<file path="src/rtl/deck_pkg.sv">
// Shared constants, FSM state encoding and the rejection-sampling mask helper
// for the deck shuffler and its consumers.
package deck_pkg;

    localparam int                DECK_SIZE = 52;
    localparam int                CARD_W    = 6;
    localparam int                LFSR_W    = 16;
    localparam logic [LFSR_W-1:0] LFSR_TAPS = 16'hB400;

    typedef enum logic [2:0] {
        IDLE,
        INIT,
        SHUFFLE,
        STREAM,
        DONE
    } state_t;

    // Smallest all-ones mask covering i, i.e. 2^ceil(log2(i+1)) - 1.
    // Smearing the top set bit downwards gives it without a log2 unit.
    function automatic logic [CARD_W-1:0] mask_for(input logic [CARD_W-1:0] i);
        logic [CARD_W-1:0] m;
        m = i;
        m = m | (m >> 1);
        m = m | (m >> 2);
        m = m | (m >> 4);
        return m;
    endfunction

endpackage

</file>
<file path="src/rtl/lfsr_prng.sv">
// Free-running Galois LFSR. Advances every cycle out of reset; a zero seed
// would lock the register, so it is replaced by 1.
module lfsr_prng #(
    parameter int           W    = 16,
    parameter logic [W-1:0] TAPS = W'(16'hB400),
    parameter logic [W-1:0] SEED = W'(16'hACE1)
) (
    input  logic         clk,
    input  logic         rst,
    output logic [W-1:0] value
);

    localparam logic [W-1:0] SEED_NZ = (SEED == '0) ? W'(1) : SEED;

    // Right-shifting Galois step: feed the dropped LSB back through the taps.
    always_ff @(posedge clk or negedge rst) begin
        if (!rst) begin
            value <= SEED_NZ;
        end else if (value[0]) begin
            value <= (value >> 1) ^ TAPS;
        end else begin
            value <= value >> 1;
        end
    end

endmodule

</file>
<file path="src/rtl/deck_shuffler.sv">
// Builds a 52-card deck, Fisher-Yates shuffles it with a free-running LFSR
// (rejection sampling against a power-of-two mask), then streams the cards
// over a valid/ready interface.
module deck_shuffler
    import deck_pkg::*;
#(
    parameter logic [LFSR_W-1:0] SEED = 16'hACE1
) (
    input  logic              clk,
    input  logic              rst,
    input  logic              shuffle_en,
    input  logic              card_ready,
    output logic [CARD_W-1:0] card,
    output logic              card_valid,
    output logic              load_flag,
    output logic              busy,
    output logic              done,
    output logic [CARD_W-1:0] cards_left
);

    localparam logic [CARD_W-1:0] LAST = CARD_W'(DECK_SIZE - 1);

    state_t                           state;
    logic [LFSR_W-1:0]                lfsr;
    logic [DECK_SIZE-1:0][CARD_W-1:0] deck;
    logic [CARD_W-1:0]                idx;
    logic [CARD_W-1:0]                ptr;
    logic [CARD_W-1:0]                r;
    logic                             accept;
    logic                             xfer;
    logic                             abort;
    logic                             unused_lfsr;

    lfsr_prng #(
        .W    (LFSR_W),
        .TAPS (LFSR_TAPS),
        .SEED (SEED)
    ) u_lfsr (
        .clk   (clk),
        .rst   (rst),
        .value (lfsr)
    );

    // Only the low bits feed the draw; the rest just keep the period long.
    assign unused_lfsr = ^lfsr[LFSR_W-1:CARD_W];

    assign r      = lfsr[CARD_W-1:0] & mask_for(idx);
    assign accept = (state == SHUFFLE) && (r <= idx);
    assign xfer   = card_valid && card_ready;
    assign abort  = !shuffle_en && (state == INIT || state == SHUFFLE || state == STREAM);

    // Deck storage needs no reset: INIT rewrites every entry before use.
    // Identity load in INIT, one swap per accepted draw (r == idx is a no-op).
    always_ff @(posedge clk) begin
        if (state == INIT) begin
            for (int k = 0; k < DECK_SIZE; k++) begin
                deck[k] <= CARD_W'(k);
            end
        end else if (accept) begin
            deck[idx] <= deck[r];
            deck[r]   <= deck[idx];
        end
    end

    // Control FSM with registered outputs; abort beats every other transition.
    always_ff @(posedge clk or negedge rst) begin
        if (!rst) begin
            state      <= IDLE;
            idx        <= '0;
            ptr        <= '0;
            card       <= '0;
            card_valid <= 1'b0;
            load_flag  <= 1'b0;
            busy       <= 1'b0;
            done       <= 1'b0;
            cards_left <= '0;
        end else if (abort) begin
            // A card handed over on this same edge is simply gone with the deck.
            state      <= IDLE;
            card_valid <= 1'b0;
            load_flag  <= 1'b0;
            busy       <= 1'b0;
            cards_left <= '0;
        end else begin
            case (state)
                IDLE: begin
                    if (shuffle_en) begin
                        state <= INIT;
                        busy  <= 1'b1;
                    end
                end
                INIT: begin
                    state      <= SHUFFLE;
                    idx        <= LAST;
                    cards_left <= CARD_W'(DECK_SIZE);
                end
                SHUFFLE: begin
                    if (accept) begin
                        idx <= idx - 1'b1;
                        if (idx == CARD_W'(1)) begin
                            state      <= STREAM;
                            ptr        <= '0;
                            busy       <= 1'b0;
                            card_valid <= 1'b1;
                            load_flag  <= 1'b1;
                            // Final swap lands on this edge: pick post-swap deck[0].
                            card       <= (r == '0) ? deck[1] : deck[0];
                        end
                    end
                end
                STREAM: begin
                    if (xfer) begin
                        cards_left <= cards_left - 1'b1;
                        if (ptr == LAST) begin
                            state      <= DONE;
                            card_valid <= 1'b0;
                            load_flag  <= 1'b0;
                            done       <= 1'b1;
                        end else begin
                            ptr  <= ptr + 1'b1;
                            card <= deck[ptr + 1'b1];
                        end
                    end
                end
                DONE: begin
                    if (!shuffle_en) begin
                        state <= IDLE;
                        done  <= 1'b0;
                    end
                end
                default: state <= IDLE;
            endcase
        end
    end

endmodule

</file>
<file path="config.mk">
export PLATFORM = asap7
export DESIGN_NAME = deck_shuffler
export DESIGN_NICKNAME = d
export VERILOG_FILES = /design/src/rtl/deck_pkg.sv /design/src/rtl/lfsr_prng.sv /design/src/rtl/deck_shuffler.sv
export SDC_FILE = /design/constraint.sdc
export NUM_CORES = 1
export LEC_CHECK = 0
export ABC_CLOCK_PERIOD_IN_PS = 360
export BUFFER_PORTS_ARGS = -buffer_cell BUFx4_ASAP7_75t_R
export CAP_MARGIN = 10
export CORE_UTILIZATION = 42
export CORNER = BC
export CTS_CLUSTER_SIZE = 28
export DETAILED_ROUTE_END_ITERATION = 10
export SYNTH_ARGS = -nofsm -noshare
export SYNTH_HDL_FRONTEND = slang
export SYNTH_SLANG_ARGS = --single-unit
export TNS_END_PERCENT = 50
</file>
<file path="constraint.sdc">
# times in ps, capacitances in fF
create_clock -name clk -period 360 [get_ports clk]
set_clock_uncertainty 10 [all_clocks]
set_input_delay 18 -clock clk [delete_from_list [all_inputs] [get_ports clk]]
set_output_delay 18 -clock clk [all_outputs]
set_load 0.5 [all_outputs]
</file>
==> flow_metrics.tcl, run 1 <==
set metrics [dict create \
    status "finished with violations" \
    violations "negative setup slack" \
    cp.arrival_ps 431 \
    drive_above_1_share_pct 34.4 \
    max_slew_margin_pct 42.5 \
    drv_cap 0 \
    grt_overflow 0 \
    hold_path_class "input pin to register" \
    p_clk_share_pct 16.7 \
    internal_power_uw 4070 \
    wl_m2_um 5540 \
    diodes 0 \
    nets 3768 \
    peakVddDrop_mv 7.70 \
    combPwrFrac_pct 60.7 \
    nFillCells 5227 \
    hold_slack_ps 8.70 \
    clock-root-buffer "BUFx8" \
    first_pass_iters 5 \
    dr_total_vias 41700 \
    synthArstFlopShare_pct 12.8 \
    rsz0062_at_grt "true" \
    path_max_fanout 39 \
    dpl_cell_area_sq_um 449 \
    post-dp-hpwl_um 13300 \
    drc_errors 0 \
    clock_latency_ps 82 \
    setup_viol 119 \
    syn_to_final_growth_pct 9.17 \
    wl_m4_um 3450 \
    dp_cells 3984 \
    layout_setup_ws_ps -13.9 \
    fin_util_pct 46.3 \
    final_area_sq_um 466 \
    final_cell_mix "AO21x1 (436), NAND2x1 (370), INVx1 (351)" \
    cellLeakagePower_uw 0.343 \
    cp-start-kind "register" \
    grt_max_degree 47 \
    die_area_sq_um 1150 \
    netlist_area_sq_um 427 \
    final-seq-area_sq_um 108 \
    detailroute.wirelength.m3_um 8230 \
    grt_pass1_wl_um 24000 \
    final_common_cell "AO21x1" \
    swShare_pct 46.1 \
    rows 117 \
    synth-seq-cells 358 \
    synthCells 3642 \
    path_class "register to register" \
    cts.reportedPaths.clkPinSlew_ps 18 \
    worst_pin_slew_ps 184 \
    ant_nets 0 \
    cp-end-kind "register" \
    numCtsBuffers 22 \
    drt_iter0_markers 1410 \
    port_buffers 19 \
    finalHoldViolations 0 \
    period_minus_slack_ps 374 \
    cts.path.max_buffers 3 \
    start_util_pct 42.5 \
    cts_tree "built" \
    coreArea_sq_um 1010 \
    synth_cell_types 48 \
    htree_levels 1 \
    dp_slack_ps -2.98 \
    grt.total_usage_pct 17.8 \
    synth_area_per_cell_sq_um 0.117 \
    grt_pass1_vias 33000 \
    instances_no_fill 4072 \
    multi_input_area_sq_um 276 \
    die_w_um 33.9 \
    finalMaxSlewViolations 0 \
    ys.warnings.count 1 \
    period_share_pct 104 \
    gp_congestion 0.731 \
    ys_seq_area_share_pct 25.4 \
    wl_per_cell_um 4.45 \
    p_sw_uw 3480 \
    cp.required_ps 417 \
    die_h_um 33.9 \
    viasPerCell 10.2 \
    power.share.sequential_pct 22.6 \
    ys.flop_type "DFFHQNx1" \
    timing.fmax_mhz 2670 \
    power_per_cell_area_nw_per_um2 16200 \
    cts_sinks 358 \
    pin_count 20 \
    wl_um 18100 \
]
timing repair:
item	CTS	global route
hold buffers	12	0
gates resized for setup	1	61
endpoints found under the hold margin	64	0
endpoints found under the setup margin	1	307
pin swaps	0	21
gates cloned	0	5
setup buffers	0	32
metrics by stage:
step / power (uW) / TNS (ps)
3_3_place_gp: 6050 / -57.4
5_1_grt: 7600 / -152
2_1_floorplan: 4630 / 0
6_report: 7550 / -612
3_5_place_dp: 6040 / -26.3
4_1_cts: 7260 / 0
power groups by stage:
stage	logic, uW	registers (uW)	clock network, uW
floorplan	2910	1720	0
global placement	4290	1760	0
CTS	4300	1710	1250
finish	4580	1710	1260
detailed placement	4280	1760	0
global route	4590	1710	1290
final timing paths:
| path | cells past startpoint | from | to | slack [ps] |
|---|---|---|---|---|
| setup / recovery | 10 | idx[2] | deck[280] | -14 |
| hold / removal | 5 | shuffle_en | load_flag | 9 |
| setup reg to reg | 10 | idx[2] | deck[280] | -14 |
| hold reg to reg | 1 | u_lfsr.value[9] | u_lfsr.value[8] | 21 |
| max in group asynchronous | 5 | rst | u_lfsr.value[0] | 248 |
| min in group asynchronous | 5 | rst | cards_left[1] | 11 |
registers in the layout, summed over array words and instances (netlist names):
signal and flops:
deck 312, u_lfsr.value 16, card 6, cards_left 6
idx 6, ptr 6, state 3, busy 1
done 1, load_flag 1
critical path, stage by stage (launching register included):
cell         delay (ps)
DFFASRHQNx1          49
BUFx6f               25
INVx1                18
BUFx6f               21
AO221x1              35
OA211x2              25
OR4x1                41
OA21x2               31
BUFx6f               19
AO32x1               26
AO21x1               16
layer usage:
metal,part of all wire [%],track usage [%],vias to the layer above
M1,-,-,13600
M2,31,38.9,22600
M3,45,34.7,4796
M4,19,8.52,621
M5,4.7,5.05,29
M6,0.16,0,3
M7,0.055,0.126,-
cell type report:
cell class                      count  share of cell area, %
Tie cell                           46                  0.431
Multi-Input combinational cell   2568                   59.3
Clock buffer                       30                   1.73
Timing Repair Buffer              415                   9.96
Clock inverter                      9                  0.216
Inverter                          353                   3.32
Tap cell                          293                   1.83
Sequential cell                   358                   23.2
cell usage after synthesis (24+ instances only):
library cell,n,share of area (%)
AND2x2,229,4.7
AND3x1,164,3.4
AND4x1,50,1.2
AO21x1,438,9.0
AO221x1,195,6.7
AO31x2,65,3.5
AO32x1,114,3.1
AOI21x1,24,0.66
BUFx2,296,5.0
BUFx3,54,1.1
DFFASRHQNx1,46,4.1
DFFHQNx1,312,21
INVx1,353,3.6
NAND2x1,372,7.6
NOR2x1,74,1.5
OA211x2,330,9.0
OA21x2,87,2.1
OAI21x1,58,1.6
OR3x1,159,3.3
OR4x1,30,0.72
kinds of logic after synthesis:
group,count (synthesis),synth area share (%)
AND/OR/NAND/NOR,1124,23.6
buffers and inverters,716,10.2
other,1,0.0102
XOR/XNOR,10,0.375
AO/OA/AOI/OAI,1433,40.4
flip-flops,358,25.4
No activity file was read; power rests on OpenSTA's default activity.
==> run 2, diff against run 1 <==
--- a/config.mk
+++ b/config.mk
@@ -12,6 +12,7 @@
 export CORNER = BC
 export CTS_CLUSTER_SIZE = 28
 export DETAILED_ROUTE_END_ITERATION = 10
+export PLACE_DENSITY_LB_ADDON = 0.05
 export SYNTH_ARGS = -nofsm -noshare
 export SYNTH_HDL_FRONTEND = slang
 export SYNTH_SLANG_ARGS = --single-unit
==> run 2 against run 1 <==
Compared with the run above:
- the flow still finishes with violations (negative setup slack)
- total power is 2.7% higher
- worst hold slack improved by 2.2 ps
- register-to-register slack gained 7 ps
- fmax up 1.8%
- sequential share of layout area is 0.076 points lower
- first-iteration DRC count down 1.8%
- combinational power increased by 3%
==> flow_metrics.tcl, run 2 (synthesis gave the netlist of run 1 again) <==
set metrics [dict create \
    status "finished with violations" \
    violations "negative setup slack" \
    nFillCells 5219 \
    largest-register "deck" \
    rr_startpoint "idx[1]" \
    htree_levels 1 \
    drive_above_1_share_pct 34.7 \
    first_pass_iters 5 \
    wl_per_cell_um 4.77 \
    peakVddDrop_mv 9.54 \
    drc_errors 0 \
    max_slew_margin_pct 48.5 \
    port_buffers 19 \
    drt_iter0_markers 1384 \
    die_w_um 33.9 \
    grt_pass1_vias 33400 \
    grt.total_usage_pct 19.1 \
    grt_pass1_wl_um 25400 \
    layout_setup_ws_ps -7.13 \
    clock-root-buffer "BUFx8" \
    viasPerCell 10.4 \
    period_minus_slack_ps 367 \
    grt_overflow 0 \
    dpl_cell_area_sq_um 451 \
    path_max_fanout 13 \
    rows 117 \
    path_class "register to register" \
    multi_input_area_sq_um 277 \
    nets 3787 \
    start_util_pct 42.5 \
    drv_cap 0 \
    final-seq-area_sq_um 108 \
    cp-start-kind "register" \
    whs_path_depth 5 \
    syn_to_final_growth_pct 9.52 \
    hold_path_class "input pin to register" \
    gp_congestion 0.727 \
    ant_nets 0 \
    power_per_cell_area_nw_per_um2 16600 \
    finalHoldViolations 0 \
    rsz0062_at_grt "true" \
    period_share_pct 102 \
    cp.required_ps 421 \
    coreArea_sq_um 1010 \
    final_area_sq_um 468 \
    cts.path.max_buffers 3 \
    cts_tree "built" \
    setup_viol 80 \
    hp-start "shuffle_en" \
    diodes 0 \
    dr_total_vias 42600 \
    r2r_cells 12 \
    cts.reportedPaths.clkPinSlew_ps 15 \
    numCtsBuffers 22 \
    pin_count 20 \
    finalMaxSlewViolations 0 \
    post-dp-hpwl_um 14400 \
    clock_latency_ps 80 \
    grt_max_degree 47 \
    cellLeakagePower_uw 0.345 \
    largest_reg_flops 312 \
    cp-end-kind "register" \
    die_h_um 33.9 \
    wl_um 19500 \
    power.total_uw 7760 \
    crit_start "idx[1]" \
    cp.arrival_ps 428 \
    timing.fmax_mhz 2720 \
    final_common_cell "AO21x1" \
    final_cell_mix "AO21x1 (437), NAND2x1 (372), INVx1 (350)" \
    cts_sinks 358 \
    die_area_sq_um 1150 \
    reg.largest.list "deck x312, u_lfsr.value x16" \
    worst_pin_slew_ps 165 \
]
[run 2: worst max-delay path, cell delays in order, from the launching register on]
cell and delay (ps):
DFFASRHQNx1 43, BUFx6f 17, BUFx6f 16, BUFx12f 21, NAND2x1 6, OA211x2 26
OR4x1 32, OA211x2 33, OR4x1 38, OA21x2 32, BUFx6f 19, AO32x1 24
AO21x1 16
[run 2: repair_timing]
| item | in CTS | in global routing |
|---|---|---|
| hold endpoints to repair | 64 | 0 |
| pin swaps | 3 | 30 |
| hold buffers | 10 | 0 |
| gates resized for setup | 8 | 59 |
| setup buffers | 5 | 32 |
| cloned | 1 | 6 |
| setup endpoints to repair | 51 | 227 |
[run 2: per-stage QoR]
| step | instances | setup TNS [ps] | hold slack [ps] | util [%] | setup WS (ps) |
|---|---|---|---|---|---|
| after floorplan | 3687 | 0 | -17.8 | - | 32.5 |
| after global placement | 4002 | -383 | 20.9 | 44.8 | -17.2 |
| after detailed placement | 4002 | -317 | 21.1 | 44.8 | -16.7 |
| after CTS | 4056 | -2.75 | 5.49 | 45.9 | -1.44 |
| after global routing | 4090 | -180 | 9.08 | 46.5 | -6.23 |
| final | 4090 | -200 | 10.9 | 46.5 | -7.13 |
[run 2: report_power, final]
part / internal, uW / switching (uW) / total, uW
Combinational: 1870 / 2870 / 4730
Clock: 694 / 617 / 1310
Sequential: 1600 / 113 / 1710
Total: 4160 / 3600 / 7760
[run 2: area by class of cell]
class	count	share of cell area (%)
Tap cell	293	1.83
Timing Repair Buffer	435	10.2
Multi-Input combinational cell	2567	59.1
Inverter	353	3.32
Tie cell	46	0.430
Sequential cell	358	23.2
Clock buffer	33	1.89
Clock inverter	5	0.0841
[run 2: worst paths after layout]
path | slack (ps) | end
worst max-delay path | -7 | deck[70]
worst min-delay path | 11 | load_flag
worst max register to register | -7 | deck[70]
worst min register to register | 18 | u_lfsr.value[14]
max in group asynchronous | 255 | u_lfsr.value[0]
min in group asynchronous | 13 | done
[run 2: routing by layer]
metal / up-vias / global-route usage, % / wire (um)
M1: 13600 / - / -
M2: 23300 / 42.5 / 6360
M3: 5023 / 36.3 / 8740
M4: 600 / 9.03 / 3360
M5: 40 / 5.77 / 981
M6: 6 / 0.358 / 61
M7: - / 0.121 / 24
